**config.mk**
```make
export PLATFORM = asap7
export DESIGN_NAME = tdm_demux4
export DESIGN_NICKNAME = d
export VERILOG_FILES = /design/src/rtl/tdm_pkg.sv /design/src/rtl/tdm_slot_counter.sv /design/src/rtl/tdm_demux4.sv
export SDC_FILE = /design/constraint.sdc
export NUM_CORES = 1
export LEC_CHECK = 0
export BUFFER_PORTS_ARGS = -buffer_cell BUFx2_ASAP7_75t_R
export CAP_MARGIN = 20
export CORE_UTILIZATION = 25
export CORNER = BC
export DETAILED_ROUTE_END_ITERATION = 10
export SYNTH_ARGS = -nofsm -noshare
export SYNTH_HDL_FRONTEND = slang
export SYNTH_HIERARCHICAL = 1
export SYNTH_MINIMUM_KEEP_SIZE = 0
export SYNTH_SLANG_ARGS = --single-unit
```
**constraint.sdc**
```tcl
# times in ps, capacitances in fF
create_clock -name clk -period 175 [get_ports clk]
set_input_delay 26.25 -clock clk [delete_from_list [all_inputs] [get_ports clk]]
set_output_delay 26.25 -clock clk [all_outputs]
set_load 2 [all_outputs]
```
**src/rtl/tdm_pkg.sv**
```systemverilog
// Shared constants for the tdm_demux4 receive path: FSM encodings, slot bounds
// and channel count.
package tdm_pkg;

    typedef enum logic {
        ST_HUNT   = 1'b0,
        ST_LOCKED = 1'b1
    } tdm_state_e;

    localparam logic [1:0] SLOT_FIRST   = 2'd0;
    localparam logic [1:0] SLOT_LAST    = 2'd3;
    localparam int         TDM_CHANNELS = 4;

endpackage

```
**src/rtl/tdm_slot_counter.sv**
```systemverilog
// Mod-4 slot counter: clear beats load-to-1, which beats increment.
// The terminal-count flag marks the last slot of a frame.
module tdm_slot_counter
    import tdm_pkg::*;
(
    input  logic       clk,
    input  logic       rst,
    input  logic       clr_i,
    input  logic       load1_i,
    input  logic       en_i,
    output logic [1:0] cnt_o,
    output logic       tc_o
);

    logic [1:0] cnt_q;

    always_ff @(posedge clk) begin
        if (rst || clr_i) begin
            cnt_q <= SLOT_FIRST;
        end else if (load1_i) begin
            cnt_q <= 2'd1;
        end else if (en_i) begin
            cnt_q <= cnt_q + 2'd1;
        end
    end

    assign cnt_o = cnt_q;
    assign tc_o  = (cnt_q == SLOT_LAST);

endmodule

```
**src/rtl/tdm_demux4.sv**
```systemverilog
// Four-channel TDM demultiplexer locked to a frame-sync marker.
// Optional framing checks enabled by defining TDM_DEMUX4_SYNC_CHECK_EN.
module tdm_demux4
    import tdm_pkg::*;
#(
    parameter int WIDTH = 1
) (
    input  logic             clk,
    input  logic             rst,
    input  logic [WIDTH-1:0] din,
    input  logic             din_valid,
    input  logic             frame_sync,
    output logic [WIDTH-1:0] out0,
    output logic [WIDTH-1:0] out1,
    output logic [WIDTH-1:0] out2,
    output logic [WIDTH-1:0] out3,
    output logic             frame_valid,
    output logic [1:0]       slot,
    output logic             locked,
    output logic             sync_err
);

    tdm_state_e       state_q;
    logic [WIDTH-1:0] shadow_q [TDM_CHANNELS];
    logic [WIDTH-1:0] out_q    [TDM_CHANNELS];
    logic             frame_valid_q;
    logic             sync_err_q;

    logic [1:0] slot_cnt;
    logic       slot_tc;
    logic       hunt_sync_d;
    logic       in_lock_d;
    logic       mid_sync_d;
    logic       miss_sync_d;
    logic       normal_d;
    logic       frame_done_d;

    always_comb begin
        hunt_sync_d = din_valid && (state_q == ST_HUNT) && frame_sync;
        in_lock_d   = din_valid && (state_q == ST_LOCKED);
`ifdef TDM_DEMUX4_SYNC_CHECK_EN
        mid_sync_d  = in_lock_d && frame_sync && (slot_cnt != SLOT_FIRST);
        miss_sync_d = in_lock_d && !frame_sync && (slot_cnt == SLOT_FIRST);
`else
        // Without checking, LOCKED free-runs on the slot counter alone.
        mid_sync_d  = 1'b0;
        miss_sync_d = 1'b0;
`endif
        normal_d     = in_lock_d && !mid_sync_d && !miss_sync_d;
        frame_done_d = normal_d && slot_tc;
    end

    tdm_slot_counter u_slot_counter (
        .clk     (clk),
        .rst     (rst),
        .clr_i   (miss_sync_d),
        .load1_i (hunt_sync_d || mid_sync_d),
        .en_i    (normal_d),
        .cnt_o   (slot_cnt),
        .tc_o    (slot_tc)
    );

    always_ff @(posedge clk) begin
        if (rst) begin
            state_q       <= ST_HUNT;
            frame_valid_q <= 1'b0;
            sync_err_q    <= 1'b0;
            for (int i = 0; i < TDM_CHANNELS; i++) begin
                shadow_q[i] <= '0;
                out_q[i]    <= '0;
            end
        end else begin
            frame_valid_q <= frame_done_d;
            sync_err_q    <= mid_sync_d || miss_sync_d;
            if (hunt_sync_d) begin
                state_q     <= ST_LOCKED;
                shadow_q[0] <= din;
            end
            // A resync restarts the frame; earlier shadows are simply overwritten.
            if (mid_sync_d) begin
                shadow_q[0] <= din;
            end
            if (miss_sync_d) begin
                state_q <= ST_HUNT;
            end
            if (normal_d) begin
                shadow_q[slot_cnt] <= din;
            end
            // The last sample bypasses its shadow so the frame lands on this edge.
            if (frame_done_d) begin
                out_q[0] <= shadow_q[0];
                out_q[1] <= shadow_q[1];
                out_q[2] <= shadow_q[2];
                out_q[3] <= din;
            end
        end
    end

    assign out0        = out_q[0];
    assign out1        = out_q[1];
    assign out2        = out_q[2];
    assign out3        = out_q[3];
    assign frame_valid = frame_valid_q;
    assign slot        = slot_cnt;
    assign locked      = (state_q == ST_LOCKED);
    assign sync_err    = sync_err_q;

endmodule

```
==> results of run 1 <==
-- critical path, stage by stage (launching register included) --
cell and delay (ps):
DFFHQNx1_ASAP7_75t_R 46, NOR2x1_ASAP7_75t_R 10, INVx1_ASAP7_75t_R 6, OR3x1_ASAP7_75t_R 40
NAND2x1_ASAP7_75t_R 14, OA211x2_ASAP7_75t_R 21
-- state kept, by name, summed over array words and instances (netlist names) --
register	count
out_q	4
frame_valid	1
locked	1
shadow_q	3
u_slot_counter/cnt_o	2
-- per-stage QoR --
stage                     instance area, sq um  instances  setup slack, ps  hold WS, ps  util [%]
after floorplan                           7.83         67             31.8         22.6         -
after global placement                    9.74        118             29.0         43.8      32.7
after detailed placement                  9.74        118             25.4         44.1      32.7
after CTS                                 10.0        122             28.1         10.8      33.7
after global routing                      10.0        122             21.6         10.2      33.7
final                                     10.0        122             28.3         11.0      33.7
-- kinds of logic after synthesis --
family	share of synthesized area (%)
DFF	41.2
other	0.562
and+or+nand+nor	26.4
buffers and inverters	14.0
AOI/OAI and AO/OA	15.7
xor gates and xnor gates	2.06
-- worst paths after layout --
check | startpoint | to | slack, ps | cells after the start
worst max-delay path | u_slot_counter/cnt_o[1]$_SDFFE_PP0P_ | out_q[1]$_SDFFCE_PN0P_ | 28 | 5
worst min-delay path | rst | frame_valid$_SDFF_PP0_ | 11 | 2
worst max register to register | u_slot_counter/cnt_o[1]$_SDFFE_PP0P_ | out_q[1]$_SDFFCE_PN0P_ | 28 | 5
worst min register to register | shadow_q[0]$_SDFFCE_PN0P_ | shadow_q[0]$_SDFFCE_PN0P_ | 51 | 2
-- power by group --
| part | internal, mW | switching, mW | total (mW) |
|---|---|---|---|
| combinational | 0.00872 | 0.0105 | 0.0192 |
| sequential | 0.0968 | 0.00207 | 0.0989 |
| clock | 0.0303 | 0.0318 | 0.0621 |
-- final cells by class --
| type | instances | area (sq um) | area share (%) |
|---|---|---|---|
| Tie cell | 2 | 0.0875 | 0.872 |
| Multi-Input combinational cell | 34 | 3.44 | 34.3 |
| Tap cell | 40 | 1.17 | 11.6 |
| Sequential cell | 11 | 3.21 | 32.0 |
| Inverter | 18 | 0.875 | 8.72 |
| Clock buffer | 4 | 0.292 | 2.91 |
| Timing Repair Buffer | 13 | 0.962 | 9.59 |
-- placed cells by master, fill, tap and decap left out, drive strengths merged --
cell type	synthesis	layout
NOR3	1	1
NOR2	5	5
OA211	4	4
AOI211	1	1
BUF	2	17
OA21	3	3
AND4	3	3
OR3	3	3
TIELO	1	2
NAND2	5	5
AND2	4	4
AND3	1	1
AO21	3	3
DFFHQN	11	11
XNOR2	1	1
INV	18	18
-- metal layers --
layer	part of all wire (%)	GRT usage [%]
M2	43	6.07
M4	13	2.85
M6	0	0
M7	0	0
M3	39	4.89
M5	3.2	1.31
==> results.cfg, run 1 <==
[run_status]
run_status = finished, final reports clean

[yosys]
synth_top_cell_by_area = DFFHQNx1_ASAP7_75t_R
ys_dominant_reg_cell = DFFHQNx1_ASAP7_75t_R
synth.top_cells.by_count = INVx1_ASAP7_75t_R, DFFHQNx1_ASAP7_75t_R, NAND2x1_ASAP7_75t_R, NOR2x1_ASAP7_75t_R
netlist_instances = 66
synth_cell_type_count = 21
ys_seq_elements = 11
yosysMostFrequentCell = INVx1_ASAP7_75t_R
syn-cell-area_sq_um = 7.79
share_of_the_synthesized_area_in_the_top_cell_type_pct = 41.2
synth.yosys.seq_area_share_pct = 41.2
ys_warn_count = 33
postSynth.asyncResetShare_pct = 0
yosys-top-cells-area = DFFHQNx1_ASAP7_75t_R, INVx1_ASAP7_75t_R, OA211x2_ASAP7_75t_R
average_cell_area_after_synthesis_sq_um = 0.118

[setup_path]
crit_arrival_ps = 169
timing_worst_setup_path_type = register to register
cp-end-kind = register
startpoint_type = register
worst-path-max-fanout = 9
worst_ep_required_time_ps = 197

[power]
total_power_mw = 0.180
cellPowerDensity_nw_per_um2 = 18000
cellLeakagePower_nw = 5.79
ir_drop_uv = 4970

[global_route]
grt_pass1_vias = 556
grt_max_degree = 10
grt_first_pass_wirelength_microns = 219
globalRouteTotalUtil_pct = 3.02
grt_remaining_overflow = 0

[timing]
rsz_0062_raised_after_global_routing = false
drv_slew = 0
timing.final.crit_share_pct = 83.8
finalSetupViolations = 0
hold_viol_final = 0
relative_slew_slack_pct = 82.8
fin_skew_ps = 2.02
sum_neg_setup_slack_ps = 0
min_period_ps = 147
timing_worst_slew_pin_value_ps = 55.0
maxClockFrequency_mhz = 6820

[clock_tree]
cts_tree = done
cts_buffers = 3
clk_path_buf_depth = 2
clk_pin_slew_worst_paths_ps = 16
cts.htree.levels = 1
insertion_delay_ps = 30
cts-resized-gates = 0
cts_setup_buffers = 0
clkSinkCount = 11
buffer_type_at_the_clock_tree_root = BUFx2_ASAP7_75t_R
postCtsHoldBufs = 0

[route]
vias = 531
m2Wirelength_microns = 54
wl_per_cell_microns = 1.03
wl_m4_microns = 17
drc = 0
drtPass1Iterations = 2
postRouteWirelength_microns = 126
detail_route.iter0.violations = 12
drt.antenna.violating_nets = 0
wl_m3_microns = 49
detail_route.vias_per_cell = 4.35

[place]
io_buffer_count = 12
place_hpwl_microns = 97.7
gp_routability_congestion = 0.470

[die]
die_height_microns = 7.58
core.rowCount = 20
initial_utilization_pct = 26.2
die_w_microns = 7.58
ios = 14
design.die.area_sq_um = 57.5
core_sq_um = 29.7

[worst_hold_path]
hold_class = input pin to register

[flow_run]
max-cap-violations = 0

[layout]
drive_above_1_share_pct = 42.7
areaGrowthSynthToFinish_pct = 28.8
n_fill_cell = 143
final_stage_net_count = 88
antenna-diode-count = 0
Power figures use the tool's default switching activity.
==> inputs of run 2 (changes only) <==
==> constraint.sdc (replaced) <==
# times in ps, capacitances in fF
create_clock -name clk -period 130 [get_ports clk]
set_input_delay 19.5 -clock clk [delete_from_list [all_inputs] [get_ports clk]]
set_output_delay 19.5 -clock clk [all_outputs]
set_load 2 [all_outputs]
==> run 2 against run 1 <==
Net effect:
- the run now ends with negative setup slack unresolved
- utilization increased by 5.0 points
- non-clock buffer count up 9
- flip-flop and latch count did not move
- critical endpoint is now locked
- highest routed layer unchanged
==> results.cfg, run 2 (synthesis results as in run 1) <==
[run_status]
run_status = finished, violations left
failed_checks = negative setup slack

[place]
io_buffer_count = 12
place_hpwl_microns = 109
postPlaceCellArea_sq_um = 10.5
gp_routability_congestion = 0.467

[layout]
layout_common_cells = BUFx2_ASAP7_75t_R, INVx1_ASAP7_75t_R, DFFHQNx1_ASAP7_75t_R
layout_commonest_cell = BUFx2_ASAP7_75t_R
seqCellArea_sq_um = 3.24
areaGrowthSynthToFinish_pct = 47.9
largest_reg_flops = 4
drive_above_1_share_pct = 53.8
final_stage_net_count = 97
n_fill_cell = 156
registers.top_by_ff_count = out_q
multi_input_area_sq_um = 3.51
postLayoutCellArea_sq_um = 11.5
final_util_pct = 38.7
antenna-diode-count = 0

[power]
ir_drop_uv = 9100
total_power_mw = 0.259
cellLeakagePower_nw = 7.99
cellPowerDensity_nw_per_um2 = 22500

[timing]
hold_viol_final = 0
maxClockFrequency_mhz = 7050
finalSetupViolations = 12
timing_worst_slew_pin_value_ps = 31.5
timing.final.crit_share_pct = 109
drv_slew = 0
relative_slew_slack_pct = 90.2
postLayoutSetupSlackWorst_ps = -11.9
min_period_ps = 142
fin_skew_ps = 1.91
rsz_0062_raised_after_global_routing = true

[global_route]
globalRouteTotalUtil_pct = 3.27
grt_remaining_overflow = 0
grt_first_pass_wirelength_microns = 236
grt_max_degree = 10
grt_pass1_vias = 568

[route]
detail_route.iter0.violations = 4
drt.antenna.violating_nets = 0
drc = 0
top_layer = M5
postRouteWirelength_microns = 139
detail_route.vias_per_cell = 4.21
wl_m3_microns = 59
wl_per_cell_microns = 1.06
m2Wirelength_microns = 62
vias = 552
drtPass1Iterations = 2
wl_m4_microns = 12

[setup_path]
launching_element_of_the_worst_setup_path = locked$_SDFFE_PP0P_
ordered_cell_list_for_the_critical_path = BUFx6f, INVx4, BUFx6f, BUFx6f
worst_r2r_startpoint = locked$_SDFFE_PP0P_
worst-r2r-setup-slack_ps = -11
cp-end-kind = primary output
crit_top_cell = BUFx6f_ASAP7_75t_R
startpoint_type = register
crit_arrival_ps = 122
worst_path_largest_cell_delay_ps = 45
cpMaxStageDelayCell = DFFHQNx2_ASAP7_75t_R
worst-path-max-fanout = 4
timing_worst_setup_path_type = register to primary output
worst_ep_required_time_ps = 111

[die]
die_w_microns = 7.58
initial_utilization_pct = 26.2
ios = 14
core_sq_um = 29.7
core.rowCount = 20
design.die.area_sq_um = 57.5
die_height_microns = 7.58

[clock_tree]
clkSinkCount = 11
clk_path_buf_depth = 2
cts.htree.levels = 1
clk_pin_slew_worst_paths_ps = 16
buffer_type_at_the_clock_tree_root = BUFx2_ASAP7_75t_R
insertion_delay_ps = 30
postCtsHoldBufs = 0
cts_buffers = 3
cts_tree = done

[worst_hold_path]
hold_class = input pin to register
timing.hold.worst.start = rst

[flow_run]
max-cap-violations = 0
run 2: where the power goes:
group	total [mW]	internal [mW]	switching, mW
combinational	0.0410	0.0225	0.0185
clock	0.0852	0.0408	0.0444
sequential	0.133	0.131	0.00193
run 2: path summary, 6_finish.rpt:
path / to / cells after the start
worst max register to register: shadow_q[0]$_SDFFCE_PN0P_ / 6
worst min register to register: shadow_q[2]$_SDFFCE_PN0P_ / 2
worst max-delay path: locked / 4
worst min-delay path: frame_valid$_SDFF_PP0_ / 2
run 2: final cells by class:
cell class,count,share of cell area (%)
Inverter,18,8.35
Clock buffer,4,2.53
Timing Repair Buffer,22,19.6
Tie cell,2,0.759
Multi-Input combinational cell,34,30.5
Tap cell,40,10.1
Sequential cell,11,28.1
run 2: through the flow:
step | instances | hold WS (ps) | worst slack, ps | TNS [ps]
6_report | 131 | 2.95 | -11.9 | -80.7
5_1_grt | 131 | 2.14 | -16.0 | -126
4_1_cts | 131 | 2.48 | -13.2 | -119
3_5_place_dp | 125 | 36.3 | -13.7 | -94.0
3_3_place_gp | 125 | 36.0 | -10.8 | -78.6
2_1_floorplan | 67 | 15.9 | -12.4 | -56.9
run 2: worst max-delay path, delay by kind of cell (launching register included):
kind / cells / cell delay, ps
flip-flops: 1 / 45
buffers and inverters: 4 / 46
run 2: metal layers:
layer	vias to the layer above	GRT usage [%]
M2	276	6.28
M3	18	6.03
M4	7	2.85
M5	0	1.02
M6	0	0
M1	251	-
M7	-	0
run 2: what timing repair did:
item	CTS	global route
setup endpoints to repair	11	13
setup buffers	2	0
resized for setup	16	2
pin swaps	6	3
==> inputs of run 3 (changes only) <==
--- a/config.mk
+++ b/config.mk
@@ -9,7 +9,9 @@
 export CAP_MARGIN = 20
 export CORE_UTILIZATION = 25
 export CORNER = BC
+export CTS_BUF_LIST = BUFx4_ASAP7_75t_R BUFx8_ASAP7_75t_R BUFx16f_ASAP7_75t_R
 export DETAILED_ROUTE_END_ITERATION = 10
+export REMOVE_ABC_BUFFERS = 1
 export SYNTH_ARGS = -nofsm -noshare
 export SYNTH_HDL_FRONTEND = slang
 export SYNTH_HIERARCHICAL = 1
==> run 3 against run 2 <==
Net effect:
- the flow still finishes with violations (negative setup slack)
- critical path depth stayed put
- die area stayed put
- wire length is 7.9% higher
- register-to-register slack better by 5 ps
- maximum frequency is 1.2% lower
- clock skew is 0.39 ps lower
- highest routed layer unchanged
- global-route usage is 0.30 points higher
- combinational power is 2% higher
- flip-flop and latch count stayed put
- utilization is 2.0 points higher
- power is 7.9% higher
- critical endpoint is now slot[1]
- first-iteration DRC count is 25% higher
==> results.cfg, run 3 (synthesis results as in run 1) <==
[route]
wl_per_cell_microns = 1.08
postRouteWirelength_microns = 150
drc = 0
drt.antenna.violating_nets = 0
detail_route.iter0.violations = 5
detail_route.vias_per_cell = 4.47
vias = 622
drtPass1Iterations = 2

[timing]
postLayoutSetupSlackWorst_ps = -13.7
drv_slew = 0
timing.final.crit_share_pct = 111
timing_worst_slew_pin_value_ps = 32.2
rsz_0062_raised_after_global_routing = true
hold_viol_final = 0
finalSetupViolations = 10
fin_skew_ps = 1.52
relative_slew_slack_pct = 89.9
min_period_ps = 144
maxClockFrequency_mhz = 6960

[layout]
layout_common_cells = BUFx3_ASAP7_75t_R, INVx1_ASAP7_75t_R, DFFHQNx1_ASAP7_75t_R
final_stage_net_count = 105
layout_commonest_cell = BUFx3_ASAP7_75t_R
drive_above_1_share_pct = 54.5
areaGrowthSynthToFinish_pct = 55.6
antenna-diode-count = 0
registers.top_by_ff_count = out_q
n_fill_cell = 165
largest_reg_flops = 4
instances_no_fill = 139

[global_route]
grt_max_degree = 8
grt_first_pass_wirelength_microns = 268
grt_remaining_overflow = 0
grt_pass1_vias = 692
globalRouteTotalUtil_pct = 3.57

[flow_run]
max-cap-violations = 0

[clock_tree]
buffer_type_at_the_clock_tree_root = BUFx4_ASAP7_75t_R
clkSinkCount = 11
clk_path_buf_depth = 2
cts.htree.levels = 1
insertion_delay_ps = 36
cts_tree = done
clk_pin_slew_worst_paths_ps = 12
cts_buffers = 3

[power]
power.net_switching_mw = 0.0685
sw_frac_of_total_pct = 24.5
cellLeakagePower_nw = 8.68
ir_drop_uv = 8520
cellPowerDensity_nw_per_um2 = 23100
internal-power_mw = 0.211
total_power_mw = 0.279
power_frac_comb_pct = 15.0
share_clk_of_total_power_pct = 37.6
power.sequential.fraction_pct = 47.4

[die]
core.rowCount = 20
ios = 14
die_w_microns = 7.58
core_sq_um = 29.7
initial_utilization_pct = 26.2
die_height_microns = 7.58
design.die.area_sq_um = 57.5

[setup_path]
crit_arrival_ps = 124
worst_r2r_startpoint = u_slot_counter/cnt_o[1]$_SDFFE_PP0P_
worst_ep_required_time_ps = 111
timing_worst_setup_path_type = register to primary output
startpoint_type = register
launching_element_of_the_worst_setup_path = u_slot_counter/cnt_o[1]$_SDFFE_PP0P_
worst-path-max-fanout = 4
cp-end-kind = primary output

[run_status]
failed_checks = negative setup slack
run_status = finished, violations left

[worst_hold_path]
hold_class = input pin to register
timing.hold.worst.start = din

[place]
io_buffer_count = 12
place_inst = 127
place_hpwl_microns = 100
gp_routability_congestion = 0.484
==> run 3: cell count changes in the layout (fill, tap and decap cells not counted), sizes merged <==
cell  previous run  this run
INV             18        19
BUF             26        32
OR3              3         4
==> run 3: final timing paths <==
| check | endpoint | slack [ps] | depth (start not counted) |
|---|---|---|---|
| setup reg to reg | out_q[3]$_DFFE_PP_ | -6 | 6 |
| setup / recovery | slot[1] | -14 | 4 |
| hold / removal | shadow_q[0]$_SDFFCE_PN0P_ | 3 | 2 |
| hold reg to reg | shadow_q[2]$_SDFFCE_PN0P_ | 53 | 2 |
==> run 3: stage by stage <==
step | setup slack, ps | setup TNS (ps) | util [%] | hold WS (ps) | area, sq um
after floorplan | -19.0 | -102 | - | 15.9 | 7.61
after global placement | -13.5 | -94.7 | 35.6 | 36.1 | 10.6
after detailed placement | -12.3 | -92.7 | 35.6 | 36.2 | 10.6
after CTS | -12.9 | -57.7 | 40.7 | 2.93 | 12.1
after global routing | -16.8 | -105 | 40.7 | 2.80 | 12.1
final | -13.7 | -63.6 | 40.7 | 3.15 | 12.1
==> run 3: cell type report <==
class	count	area, sq um	area share, %
tie cells	2	0.0875	0.722
repair buffers	29	2.74	22.6
well taps	40	1.17	9.63
clock inverters	1	0.0583	0.481
flip-flops and latches	11	3.21	26.5
multi-input cells	35	3.60	29.7
inverters	18	0.948	7.82
clock buffers	3	0.306	2.53
==> run 3: power by group through the flow <==
stage          registers (mW)  logic (mW)  clock network [mW]
6_report                0.132      0.0420               0.105
3_5_place_dp            0.136      0.0318                   0
5_1_grt                 0.132      0.0436               0.110
4_1_cts                 0.132      0.0415               0.106
2_1_floorplan           0.138      0.0161                   0
3_3_place_gp            0.136      0.0316                   0
==> run 3: repair_timing <==
action,in CTS,in global routing
endpoints found under the hold margin,1,0
setup buffers,6,0
pin swaps,8,5
resized for setup,14,1
gates cloned,1,0
hold buffers,1,0
setup endpoints to repair,12,12
==> run 3: critical path, stage by stage, from the launching register on <==
cell and delay (ps):
DFFHQNx1_ASAP7_75t_R 39, BUFx3_ASAP7_75t_R 17, INVx3_ASAP7_75t_R 7, BUFx6f_ASAP7_75t_R 13
BUFx6f_ASAP7_75t_R 11
==> run 3: layer usage <==
metal | wire [microns] | up-vias | GRT usage, %
M3 | 78 | 18 | 7.55
M2 | 54 | 327 | 6.17
M4 | 15 | 8 | 2.49
M7 | 0 | - | 0
M5 | 2 | 0 | 1.24
M1 | - | 269 | -
M6 | 0 | 0 | 0
